--- config.mk ---
export PLATFORM = ihp-sg13g2
export DESIGN_NAME = irq_exc_ctrl
export DESIGN_NICKNAME = d
export VERILOG_FILES = /design/src/rtl/irq_exc_ctrl_pkg.sv /design/src/rtl/irq_exc_ctrl.sv
export SDC_FILE = /design/constraint.sdc
export NUM_CORES = 1
export LEC_CHECK = 0
export BUFFER_PORTS_ARGS = -buffer_cell sg13g2_buf_2
export CAP_MARGIN = 20
export CORE_UTILIZATION = 49
export DETAILED_ROUTE_END_ITERATION = 16
export PLACE_DENSITY = 0.87
export SETUP_SLACK_MARGIN = 0.05
export SLEW_MARGIN = 5
export SYNTH_ARGS = -nofsm -noshare
export SYNTH_HDL_FRONTEND = slang
export SYNTH_SLANG_ARGS = --single-unit
export TNS_END_PERCENT = 100
--- constraint.sdc ---
create_clock -name clk -period 1.4 [get_ports clk]
set_input_delay 0.14 -clock clk [delete_from_list [all_inputs] [get_ports clk]]
set_output_delay 0.14 -clock clk [all_outputs]
set_load 0.005 [all_outputs]
--- src/rtl/irq_exc_ctrl_pkg.sv ---
// Shared CPU package: interrupt/exception controller states and vectors.
// Imported by irq_exc_ctrl.
package irq_exc_ctrl_pkg;

  typedef enum logic [2:0] {
    ST_IDLE     = 3'd0,
    ST_WAIT     = 3'd1,
    ST_TAKE_IRQ = 3'd2,
    ST_TAKE_EXC = 3'd3,
    ST_KERNEL   = 3'd4
  } irq_state_t;

  localparam logic [31:0] IRQ_VEC = 32'h8000_0004;
  localparam logic [31:0] EXC_VEC = 32'h8000_0008;

  function automatic logic is_take(input irq_state_t s);
    return (s == ST_TAKE_IRQ) || (s == ST_TAKE_EXC);
  endfunction

endpackage

--- src/rtl/irq_exc_ctrl.sv ---
// Interrupt / exception controller: takes one event at a time,
// redirects the PC, saves EPC and tracks kernel mode.
module irq_exc_ctrl
  import irq_exc_ctrl_pkg::*;
(
  input  logic        clk,
  input  logic        reset,
  input  logic        irq_req,
  input  logic        irq_en,
  input  logic        exc_req,
  input  logic        eret,
  input  logic        stall,
  input  logic        flush,
  input  logic [31:0] pc_id,
  output logic        intterupt,
  output logic        exception,
  output logic [31:0] redirect_pc,
  output logic [31:0] epc,
  output logic        kernel_mode,
  output logic        irq_ack,
  output logic        nested_err,
  output logic [7:0]  taken_cnt
);

  irq_state_t  r_state;
  irq_state_t  w_next;
  logic [31:0] r_epc;
  logic [7:0]  r_cnt;
  logic        r_nerr;
  logic        w_irq;
  logic        w_go;

  assign w_irq = irq_req & irq_en;
  assign w_go  = ~stall & ~flush;

  always_comb begin
    w_next = r_state;
    unique case (r_state)
      ST_IDLE, ST_WAIT: begin
        if (exc_req)
          w_next = ST_TAKE_EXC;
        else if (w_irq)
          w_next = w_go ? ST_TAKE_IRQ : ST_WAIT;
        else
          w_next = ST_IDLE;
      end
      ST_TAKE_IRQ,
      ST_TAKE_EXC: w_next = ST_KERNEL;
      ST_KERNEL: begin
        if (eret)
          w_next = ST_IDLE;
      end
      default: w_next = ST_IDLE;
    endcase
  end

  always_ff @(posedge clk or negedge reset) begin
    if (!reset)
      r_state <= ST_IDLE;
    else
      r_state <= w_next;
  end

  // EPC and count update on the edge entering a TAKE state so
  // they are already valid alongside the redirect pulse.
  always_ff @(posedge clk or negedge reset) begin
    if (!reset) begin
      r_epc <= 32'd0;
      r_cnt <= 8'd0;
    end else if (is_take(w_next) && !is_take(r_state)) begin
      r_epc <= (w_next == ST_TAKE_EXC) ? pc_id + 32'd4 : pc_id;
      r_cnt <= r_cnt + 8'd1;
    end
  end

  always_ff @(posedge clk or negedge reset) begin
    if (!reset)
      r_nerr <= 1'b0;
    else if (r_state == ST_KERNEL && exc_req)
      r_nerr <= 1'b1;
  end

  assign intterupt   = (r_state == ST_TAKE_IRQ);
  assign exception   = (r_state == ST_TAKE_EXC);
  assign irq_ack     = intterupt;
  assign kernel_mode = is_take(r_state) || (r_state == ST_KERNEL);
  assign redirect_pc = intterupt ? IRQ_VEC :
                       exception ? EXC_VEC : 32'd0;
  assign epc         = r_epc;
  assign taken_cnt   = r_cnt;
  assign nested_err  = r_nerr;

endmodule

==> results of run 1 <==
per-stage QoR:
step	instances	power, W	setup WS [ns]	utilization, %	instance area [um^2]
after floorplan	304	0.00325	0.238	-	4680
after global placement	375	0.00383	0.110	61.4	5300
after detailed placement	375	0.00389	0.0691	61.4	5300
after CTS	388	0.00441	0.119	63.2	5450
after global routing	388	0.00461	0.0558	63.3	5450
final	388	0.00438	0.142	63.3	5450
routing by layer:
| layer | share of wire, % | GRT usage (%) |
|---|---|---|
| Metal5 | 0 | 0 |
| Metal4 | 2.3 | 0.192 |
| Metal3 | 41 | 11.4 |
| Metal2 | 57 | 21.5 |
worst paths after layout:
check,cells after the start,end,start
min,2,epc[1]$_DFFE_PN0P_,pc_id[1]
max in group asynchronous,3,taken_cnt[7]$_DFFE_PN0P_,reset
min reg2reg,2,epc[9]$_DFFE_PN0P_,epc[9]$_DFFE_PN0P_
max reg2reg,6,epc[25]$_DFFE_PN0P_,r_state[1]$_DFF_PN0_
max,6,epc[25]$_DFFE_PN0P_,r_state[1]$_DFF_PN0_
min in group asynchronous,1,epc[18]$_DFFE_PN0P_,reset
cells by family (layout without fill, tap and decap cells):
group	count (synthesis)	in the layout	synth area share, %
xor+xnor	34	34	11.0
mux	3	3	1.21
compound gates	39	39	8.14
buf+inv	51	135	9.64
flops	44	44	48.1
other cells	1	29	0.162
simple gates	104	104	21.7
critical path, delay by kind of cell, from the launching register on:
family	cells	cell delay (ns)
flops	1	0.19
compound gates	1	0.08
buf+inv	1	0.14
simple gates	3	0.59
xor+xnor	1	0.14
area by class of cell:
type                    instances  area (um^2)  share of cell area [%]
clock inverters                 4         21.8                   0.399
multi-input cells             180         1890                    34.6
flip-flops and latches         44         2160                    39.5
clock buffers                   9          131                    2.40
tie cells                      29          210                    3.86
inverters                       7         43.5                   0.798
repair buffers                115         1000                    18.4
layout by cell type, fill, tap and decap left out, drive strengths merged, types with 3 or more instances in the layout:
cell | netlist | routed
nand4 | 16 | 16
nand2 | 34 | 34
xnor2 | 19 | 19
xor2 | 15 | 15
and3 | 4 | 4
and2 | 5 | 5
inv | 7 | 11
dfrbpq | 44 | 44
nand2b | 6 | 6
nor4 | 8 | 8
tielo | 1 | 29
nor2 | 8 | 8
a21oi | 9 | 9
nor3 | 5 | 5
buf | 44 | 124
mux2 | 3 | 3
o21ai | 29 | 29
nand3 | 11 | 11
synthesized netlist by cell type (all sizes together):
master  number  share of area, %
nand3       11               2.2
nand4       16               3.9
o21ai       29               5.9
nor3         5               1.0
nand2       34               5.5
a21oi        9               1.9
and2         5               1.0
xor2        15               4.9
xnor2       19               6.2
dfrbpq      44                48
and3         4               1.1
inv          7              0.97
nand2b       6               1.3
or3          1              0.28
nor2         8               1.5
a221oi       1              0.32
or4          2              0.65
nor4         8               2.2
and4         2              0.65
buf         44               8.7
tielo        1              0.16
or2          2              0.40
mux2         3               1.2
sequential cells by signal (all words and copies together), names as in the netlist:
signal,cells
epc,32
taken_cnt,8
r_state,3
nested_err,1
report_power, final:
| part | internal [W] | switching (W) |
|---|---|---|
| Sequential | 0.00245 | 0.000235 |
| Clock | 0.000245 | 0.000277 |
| Combinational | 0.000594 | 0.000577 |
| Total | 0.00329 | 0.00109 |
==> results.py, run 1 <==
metrics = {
    "grt": {
        "antenna_found_initial": 0,
        "grt_overflow": 0,
        "grt_max_degree": 9,
        "grt_pass1_wl_mm": 15.1,
        "track_usage_pct": 7.93,
        "grt_pass1_vias": 2188,
    },
    "clock_tree": {
        "hold_buffers": 0,
        "cts.sinks": 44,
        "cts_resized": 0,
        "cts_root_buffer": "buf_4",
        "cts_max_level": 3,
        "cts-buffers-inserted": 9,
        "cts_setup_buffers": 0,
        "clk_pin_slew_worst_paths_ns": 0.05,
        "cts.path.max_buffers": 2,
        "cts_tree": "done",
        "clock_latency_ns": 0.22,
    },
    "synth": {
        "synth_cell_type_count": 31,
        "syn_area_per_cell_um2": 16.2,
        "netlist_area_um2": 4480,
        "syn_inst": 276,
        "seq_area_frac_synth_pct": 48.1,
        "synth_seq_cells": 44,
        "ys_warn_count": 1,
    },
    "sta": {
        "tightest_slew_ns": 0.298,
        "rsz0062_at_grt": "no",
        "clock.fmax_mhz": 795,
        "tns_ns": 0,
        "finalHoldViolations": 0,
        "finalClockSkew_ns": 0.00341,
        "slew_headroom_pct": 88.1,
        "hold-worst-slack_ns": 0.109,
        "slew_viol_final": 0,
        "drv_fanout": 0,
        "finalSetupViolCount": 0,
        "post-route-period-util_pct": 89.8,
        "final.min_clock_period_ns": 1.26,
    },
    "worst_setup_path": {
        "cp_slowest_cell": "or3_1",
        "required_ns": 1.50,
        "crit_type": "flip-flop to flip-flop",
        "cp-end-kind": "flip-flop",
        "crit_path_max_incr_delay_ns": 0.24,
        "critPathMaxFanout": 6,
        "cp-start-kind": "flip-flop",
        "path_cells": "nand2b_2, or3_1, buf_2, nor4_1, xnor2_1, a21oi_1",
        "reg2reg_slack_ns": 0.14,
        "arrival_ns": 1.36,
    },
    "detailed_routing": {
        "wl_metal3_mm": 4.10,
        "wirelength_mm": 10.0,
        "routed_via_density": 5.60,
        "wl_per_cell_um": 25.8,
        "drc": 0,
        "vias": 2171,
        "route.metal4.wl_um": 227,
        "drtIter0Drc": 142,
        "ant_nets": 0,
        "firstDrtPassIters": 4,
        "wl_metal2_mm": 5.68,
    },
    "power_and_ir_drop": {
        "peakVddDrop_mv": 6.94,
        "power_density_nw_per_um2": 803,
        "power.leakage_nw": 226,
    },
    "placement": {
        "place_congestion": 0.533,
        "dp_hpwl_mm": 8.37,
        "numPortBuffers": 87,
    },
    "run": {
        "cap_viol_max_count": 0,
    },
    "die": {
        "die-height_um": 131,
        "io_pins": 117,
        "fp.dieW_um": 131,
        "die_area_um2": 17100,
        "rows": 24,
        "start_util_pct": 52.0,
        "nWellTaps": 0,
        "core-area_um2": 8620,
    },
    "outcome": {
        "outcome": "completed",
    },
    "layout": {
        "diodes": 0,
        "fillers": 461,
        "layout-drive-gt1-share_pct": 28.1,
        "fin_nets": 426,
        "syn2layout_area_growth_pct": 21.7,
    },
    "hold_path": {
        "holdCritPathClass": "input port to flip-flop",
    },
}
Note: power is estimated with default switching activity, not from simulation.
==> run 2, diff against run 1 <==
- MAX_ROUTING_LAYER: not set -> Metal4
- PLACE_DENSITY: 0.87 -> 0.81
==> run 2 against run 1 <==
  * Largest power group unchanged
  * Critical path type unchanged
  * Fmax fell by 1.2%
  * Non-clock buffer count decreased by 4
  * Clock skew grew 0.0024 ns
  * Global-route usage increased by 2.8 points
  * Final cell count fell by 1.0%
==> results.py, run 2 (synthesized netlist as in run 1, its figures left out) <==
metrics = {
    "outcome": {
        "outcome": "completed",
    },
    "die": {
        "rows": 24,
        "die-height_um": 131,
        "core-area_um2": 8620,
        "die_area_um2": 17100,
        "nWellTaps": 0,
        "io_pins": 117,
        "start_util_pct": 52.0,
        "fp.dieW_um": 131,
    },
    "layout": {
        "syn2layout_area_growth_pct": 22.0,
        "layout.cells.non_filler": 384,
        "fin_area_um2": 5470,
        "layout-drive-gt1-share_pct": 28.6,
        "layout_common_cells": "buf_2 (91), dfrbpq_1 (44), nand2_1 (34), o21ai_1 (29), tielo (29)",
        "layout_commonest_cell": "buf_2",
        "largest_reg_flops": 32,
        "diodes": 0,
        "fin_nets": 422,
    },
    "worst_setup_path": {
        "cp_num_buf_inv": 1,
        "crit_family": "simple AND/OR/NAND/NOR gates",
        "crit_type": "flip-flop to flip-flop",
        "timing.rr.start": "r_state[1]$_DFF_PN0_",
        "arrival_ns": 1.38,
        "critPathMaxFanout": 8,
        "cp-start-kind": "flip-flop",
        "crit_path_max_incr_delay_ns": 0.22,
        "cp-end-kind": "flip-flop",
        "required_ns": 1.50,
        "crit_start": "r_state[1]$_DFF_PN0_",
        "path_cells": "nand2b_2, nor4_2, buf_8, nand4_1, xor2_1, o21ai_1",
        "cp_slowest_cell": "dfrbpq_1",
    },
    "sta": {
        "rsz0062_at_grt": "no",
        "slew_headroom_pct": 87.5,
        "layout_setup_ws_ns": 0.127,
        "finalClockSkew_ns": 0.00583,
        "drv_fanout": 0,
        "tns_ns": 0,
        "finalSetupViolCount": 0,
        "clock.fmax_mhz": 785,
        "tightest_slew_ns": 0.314,
        "post-route-period-util_pct": 91.0,
        "finalHoldViolations": 0,
        "final.min_clock_period_ns": 1.27,
        "slew_viol_final": 0,
    },
    "power_and_ir_drop": {
        "power.leakage_nw": 224,
        "power_density_nw_per_um2": 800,
        "peakVddDrop_mv": 7.26,
    },
    "hold_path": {
        "min_from": "pc_id[4]",
        "holdCritPathClass": "input port to flip-flop",
    },
    "detailed_routing": {
        "wirelength_mm": 9.66,
        "firstDrtPassIters": 4,
        "vias": 2129,
        "ant_nets": 0,
        "wl_per_cell_um": 25.1,
        "drtIter0Drc": 154,
        "drc": 0,
        "routed_via_density": 5.54,
    },
    "grt": {
        "grt_pass1_wl_mm": 14.7,
        "antenna_found_initial": 0,
        "track_usage_pct": 10.8,
        "grt_overflow": 0,
        "grt_max_degree": 9,
        "grt_pass1_vias": 2234,
    },
    "placement": {
        "pre_cts_ws_ns": 0.0360,
        "place_congestion": 0.688,
        "dp_cells": 369,
        "dp_hpwl_mm": 8.04,
        "numPortBuffers": 87,
        "placed_area_um2": 5300,
    },
    "clock_tree": {
        "cts_max_level": 3,
        "cts.path.max_buffers": 2,
        "clock_latency_ns": 0.23,
        "cts_resized": 0,
        "cts_tree": "done",
        "clk_pin_slew_worst_paths_ns": 0.05,
        "cts_root_buffer": "buf_4",
        "cts-buffers-inserted": 9,
        "cts.sinks": 44,
        "hold_buffers": 0,
    },
    "run": {
        "cap_viol_max_count": 0,
    },
}
[run 2: cell count changes in the layout (fill, tap and decap cells not counted), sizes merged]
cell / previous run / this run
buf: 124 / 120
[run 2: layer usage]
layer	up-vias	wire length, um	part of all wire [%]	global-route usage, %
Metal2	961	5410	56	20.4
Metal1	1131	-	-	-
Metal3	37	4060	42	11.6
Metal5	-	0	0	-
Metal4	0	185	1.9	0
[run 2: path summary, 6_finish.rpt]
path                                        to  slack (ns)  depth (start not counted)
setup / recovery           epc[21]$_DFFE_PN0P_        0.13                          6
hold / removal              epc[4]$_DFFE_PN0P_        0.09                          3
setup reg to reg           epc[21]$_DFFE_PN0P_        0.13                          6
hold reg to reg            epc[14]$_DFFE_PN0P_        0.28                          2
max in group asynchronous  epc[12]$_DFFE_PN0P_        0.78                          3
min in group asynchronous  epc[29]$_DFFE_PN0P_        0.13                          1
[run 2: timing repair]
action / 4_1_cts / 5_1_grt
setup endpoints to repair: 0 / 6
endpoints found under the hold margin: 0 / 0
setup buffers: 0 / 2
[run 2: tightest hold or removal path, delay by kind of cell]
kind            cells  cell delay (ns)
buf+inv             2             0.09
compound gates      1             0.05
[run 2: power by group]
part	internal, W	switching (W)
clock	0.000245	0.000278
sequential	0.00245	0.000232
combinational	0.000605	0.000560
total	0.00330	0.00107
[run 2: through the flow]
| step | util, % | power, W | hold slack, ns |
|---|---|---|---|
| after floorplan | - | 0.00325 | 0.237 |
| after global placement | 61.5 | 0.00384 | 0.269 |
| after detailed placement | 61.5 | 0.00390 | 0.277 |
| after CTS | 63.2 | 0.00442 | 0.0823 |
| after global routing | 63.4 | 0.00463 | 0.0842 |
| final | 63.4 | 0.00437 | 0.0907 |
[run 2: final cells by class]
| type | instances | area [um^2] |
|---|---|---|
| Fill cell | 469 | 3160 |
| Sequential cell | 44 | 2160 |
| Multi-Input combinational cell | 180 | 1890 |
| Timing Repair Buffer | 111 | 1020 |
| Tie cell | 29 | 210 |
| Clock buffer | 9 | 131 |
| Inverter | 7 | 43.5 |
| Clock inverter | 4 | 21.8 |
==> run 3, diff against run 2 <==
- BUFFER_PORTS_ARGS: -buffer_cell sg13g2_buf_2 -> not set
- CELL_PAD_IN_SITES_DETAIL_PLACEMENT: not set -> 1
- CELL_PAD_IN_SITES_GLOBAL_PLACEMENT: not set -> 1
- CORE_UTILIZATION: 49 -> 47
- DONT_BUFFER_PORTS: not set -> 1
- PLACE_DENSITY: 0.81 -> not set
- PLACE_DENSITY_LB_ADDON: not set -> 0.1
- REMOVE_ABC_BUFFERS: not set -> 1
==> run 3 against run 2 <==
  * Global-route usage down 0.40 points
  * Critical path depth unchanged
  * Sequential power up 3%
  * Cell area down 14%
  * Via count down 14%
  * Die area up 3.1%
==> results.py, run 3 (synthesized netlist as in run 1, its figures left out) <==
metrics = {
    "detailed_routing": {
        "drtIter0Drc": 96,
        "ant_nets": 0,
        "wl_metal3_mm": 4.23,
        "wl_metal2_mm": 5.07,
        "route.metal4.wl_um": 93,
        "highest_layer": "Metal4",
        "drc": 0,
        "vias": 1824,
        "firstDrtPassIters": 4,
        "routed_via_density": 6.16,
        "wirelength_mm": 9.39,
        "wl_per_cell_um": 31.7,
    },
    "worst_setup_path": {
        "reg2reg_to": "epc[15]$_DFFE_PN0P_",
        "timing.rr.start": "r_state[1]$_DFF_PN0_",
        "required_ns": 1.49,
        "cp_slowest_cell": "dfrbpq_1",
        "critPathMaxFanout": 8,
        "crit_path_max_incr_delay_ns": 0.22,
        "crit_type": "flip-flop to flip-flop",
        "reg2reg_depth": 6,
        "arrival_ns": 1.35,
        "cp_num_buf_inv": 1,
        "reg2reg_slack_ns": 0.14,
        "cp-end-kind": "flip-flop",
        "path_cells": "nand2b_2, nor4_2, buf_4, nand4_1, xor2_1, o21ai_1",
        "cp-start-kind": "flip-flop",
        "crit_family": "simple AND/OR/NAND/NOR gates",
    },
    "layout": {
        "fillers": 612,
        "fin_nets": 334,
        "layout.cells.non_filler": 296,
        "multi_input_area_um2": 1910,
        "largest_reg_flops": 32,
        "layout_common_cells": "dfrbpq_1 (44), nand2_1 (34), o21ai_1 (29), tielo (29), xnor2_1 (19)",
        "layout-drive-gt1-share_pct": 8.78,
        "diodes": 0,
        "ff_latch_area_um2": 2160,
        "final_util_pct": 51.5,
        "fin_area_um2": 4720,
        "syn2layout_area_growth_pct": 5.38,
        "layout_commonest_cell": "dfrbpq_1",
    },
    "clock_tree": {
        "cts-buffers-inserted": 9,
        "cts.sinks": 44,
        "clock_latency_ns": 0.23,
        "clk_pin_slew_worst_paths_ns": 0.05,
        "cts_tree": "done",
        "cts.path.max_buffers": 2,
        "cts_max_level": 3,
        "cts_root_buffer": "buf_4",
    },
    "placement": {
        "dp_cells": 279,
        "numPortBuffers": 0,
        "place_congestion": 0.651,
        "dp_hpwl_mm": 7.43,
        "placed_area_um2": 4500,
    },
    "sta": {
        "finalSetupViolCount": 0,
        "hold-worst-slack_ns": 0.00474,
        "slew_headroom_pct": 87.8,
        "finalClockSkew_ns": 0.00492,
        "clock.fmax_mhz": 791,
        "tightest_slew_ns": 0.305,
        "drv_fanout": 0,
        "finalHoldViolations": 0,
        "rsz0062_at_grt": "yes",
        "final.min_clock_period_ns": 1.26,
        "slew_viol_final": 0,
        "post-route-period-util_pct": 90.3,
    },
    "grt": {
        "track_usage_pct": 10.4,
        "antenna_found_initial": 0,
        "grt_pass1_vias": 1962,
        "grt_pass1_wl_mm": 14.1,
        "grt_max_degree": 45,
        "grt_overflow": 0,
    },
    "die": {
        "io_pins": 117,
        "fp.dieW_um": 133,
        "die-height_um": 133,
        "rows": 25,
        "start_util_pct": 48.9,
        "nWellTaps": 0,
        "die_area_um2": 17600,
        "core-area_um2": 9160,
    },
    "power_and_ir_drop": {
        "power_density_nw_per_um2": 845,
        "power.leakage_nw": 273,
        "peakVddDrop_mv": 11.1,
    },
    "outcome": {
        "outcome": "completed",
    },
    "run": {
        "cap_viol_max_count": 0,
    },
    "hold_path": {
        "holdCritPathClass": "input port to asynchronous set/reset pin",
    },
}
run 3: changes by cell type in the layout (fill, tap and decap cells not counted):
cell,change
buf_2,-89
dlygate4sd3_1,+1
buf_4,+1
or3_2,+1
buf_1,-2
buf_8,+1
nor4_1,-2
nor4_2,+2
or3_1,-1
run 3: metrics by stage:
| stage | power, W | setup TNS [ns] | setup WS (ns) |
|---|---|---|---|
| final | 0.00399 | 0 | 0.135 |
| after floorplan | 0.00314 | -1.66 | -0.184 |
| after global placement | 0.00347 | 0 | 0.144 |
| after CTS | 0.00405 | 0 | 0.0784 |
| after detailed placement | 0.00350 | 0 | 0.0839 |
| after global routing | 0.00425 | 0 | 0.0403 |
run 3: repair_timing:
action                                 in CTS  in global routing
pin swaps                                   0                  2
setup buffers                               0                  3
gates resized for setup                     1                  4
setup endpoints to repair                   1                 10
endpoints found under the hold margin       1                  0
hold buffers                                1                  0
run 3: worst register-to-register path, stage delays in order (launching register included):
cell      delay (ns)
dfrbpq_1        0.22
nand2b_2        0.17
nor4_2          0.17
buf_4           0.18
nand4_1         0.13
xor2_1          0.13
o21ai_1         0.12
run 3: per-layer routing:
layer,vias up,track usage [%]
Metal5,-,-
Metal4,0,0
Metal3,23,11.9
Metal2,849,18.7
Metal1,952,-
run 3: layout make-up:
class                   instances  area share, %
multi-input cells             180           40.5
clock inverters                 4          0.461
inverters                       7          0.922
clock buffers                   9           2.77
flip-flops and latches         44           45.6
repair buffers                 23           5.30
tie cells                      29           4.46
run 3: worst max-delay path by stage:
| stage | endpoint | from | slack (ns) | cells after the start |
|---|---|---|---|---|
| floorplan | taken_cnt[3]$_DFFE_PN0P_ | r_state[2]$_DFF_PN0_ | -0.18 | 6 |
| global placement | epc[19]$_DFFE_PN0P_ | r_state[1]$_DFF_PN0_ | 0.14 | 6 |
| detailed placement | epc[15]$_DFFE_PN0P_ | r_state[1]$_DFF_PN0_ | 0.08 | 6 |
| CTS | epc[15]$_DFFE_PN0P_ | r_state[1]$_DFF_PN0_ | 0.08 | 6 |
| global route | epc[15]$_DFFE_PN0P_ | r_state[1]$_DFF_PN0_ | 0.04 | 6 |
| finish | epc[15]$_DFFE_PN0P_ | r_state[1]$_DFF_PN0_ | 0.14 | 6 |
run 3: where the power goes:
part           total (W)  switching (W)  internal [W]
clock network   0.000535       0.000290      0.000245
registers        0.00276       0.000312       0.00245
logic           0.000692       0.000358      0.000335
total            0.00399       0.000959       0.00303
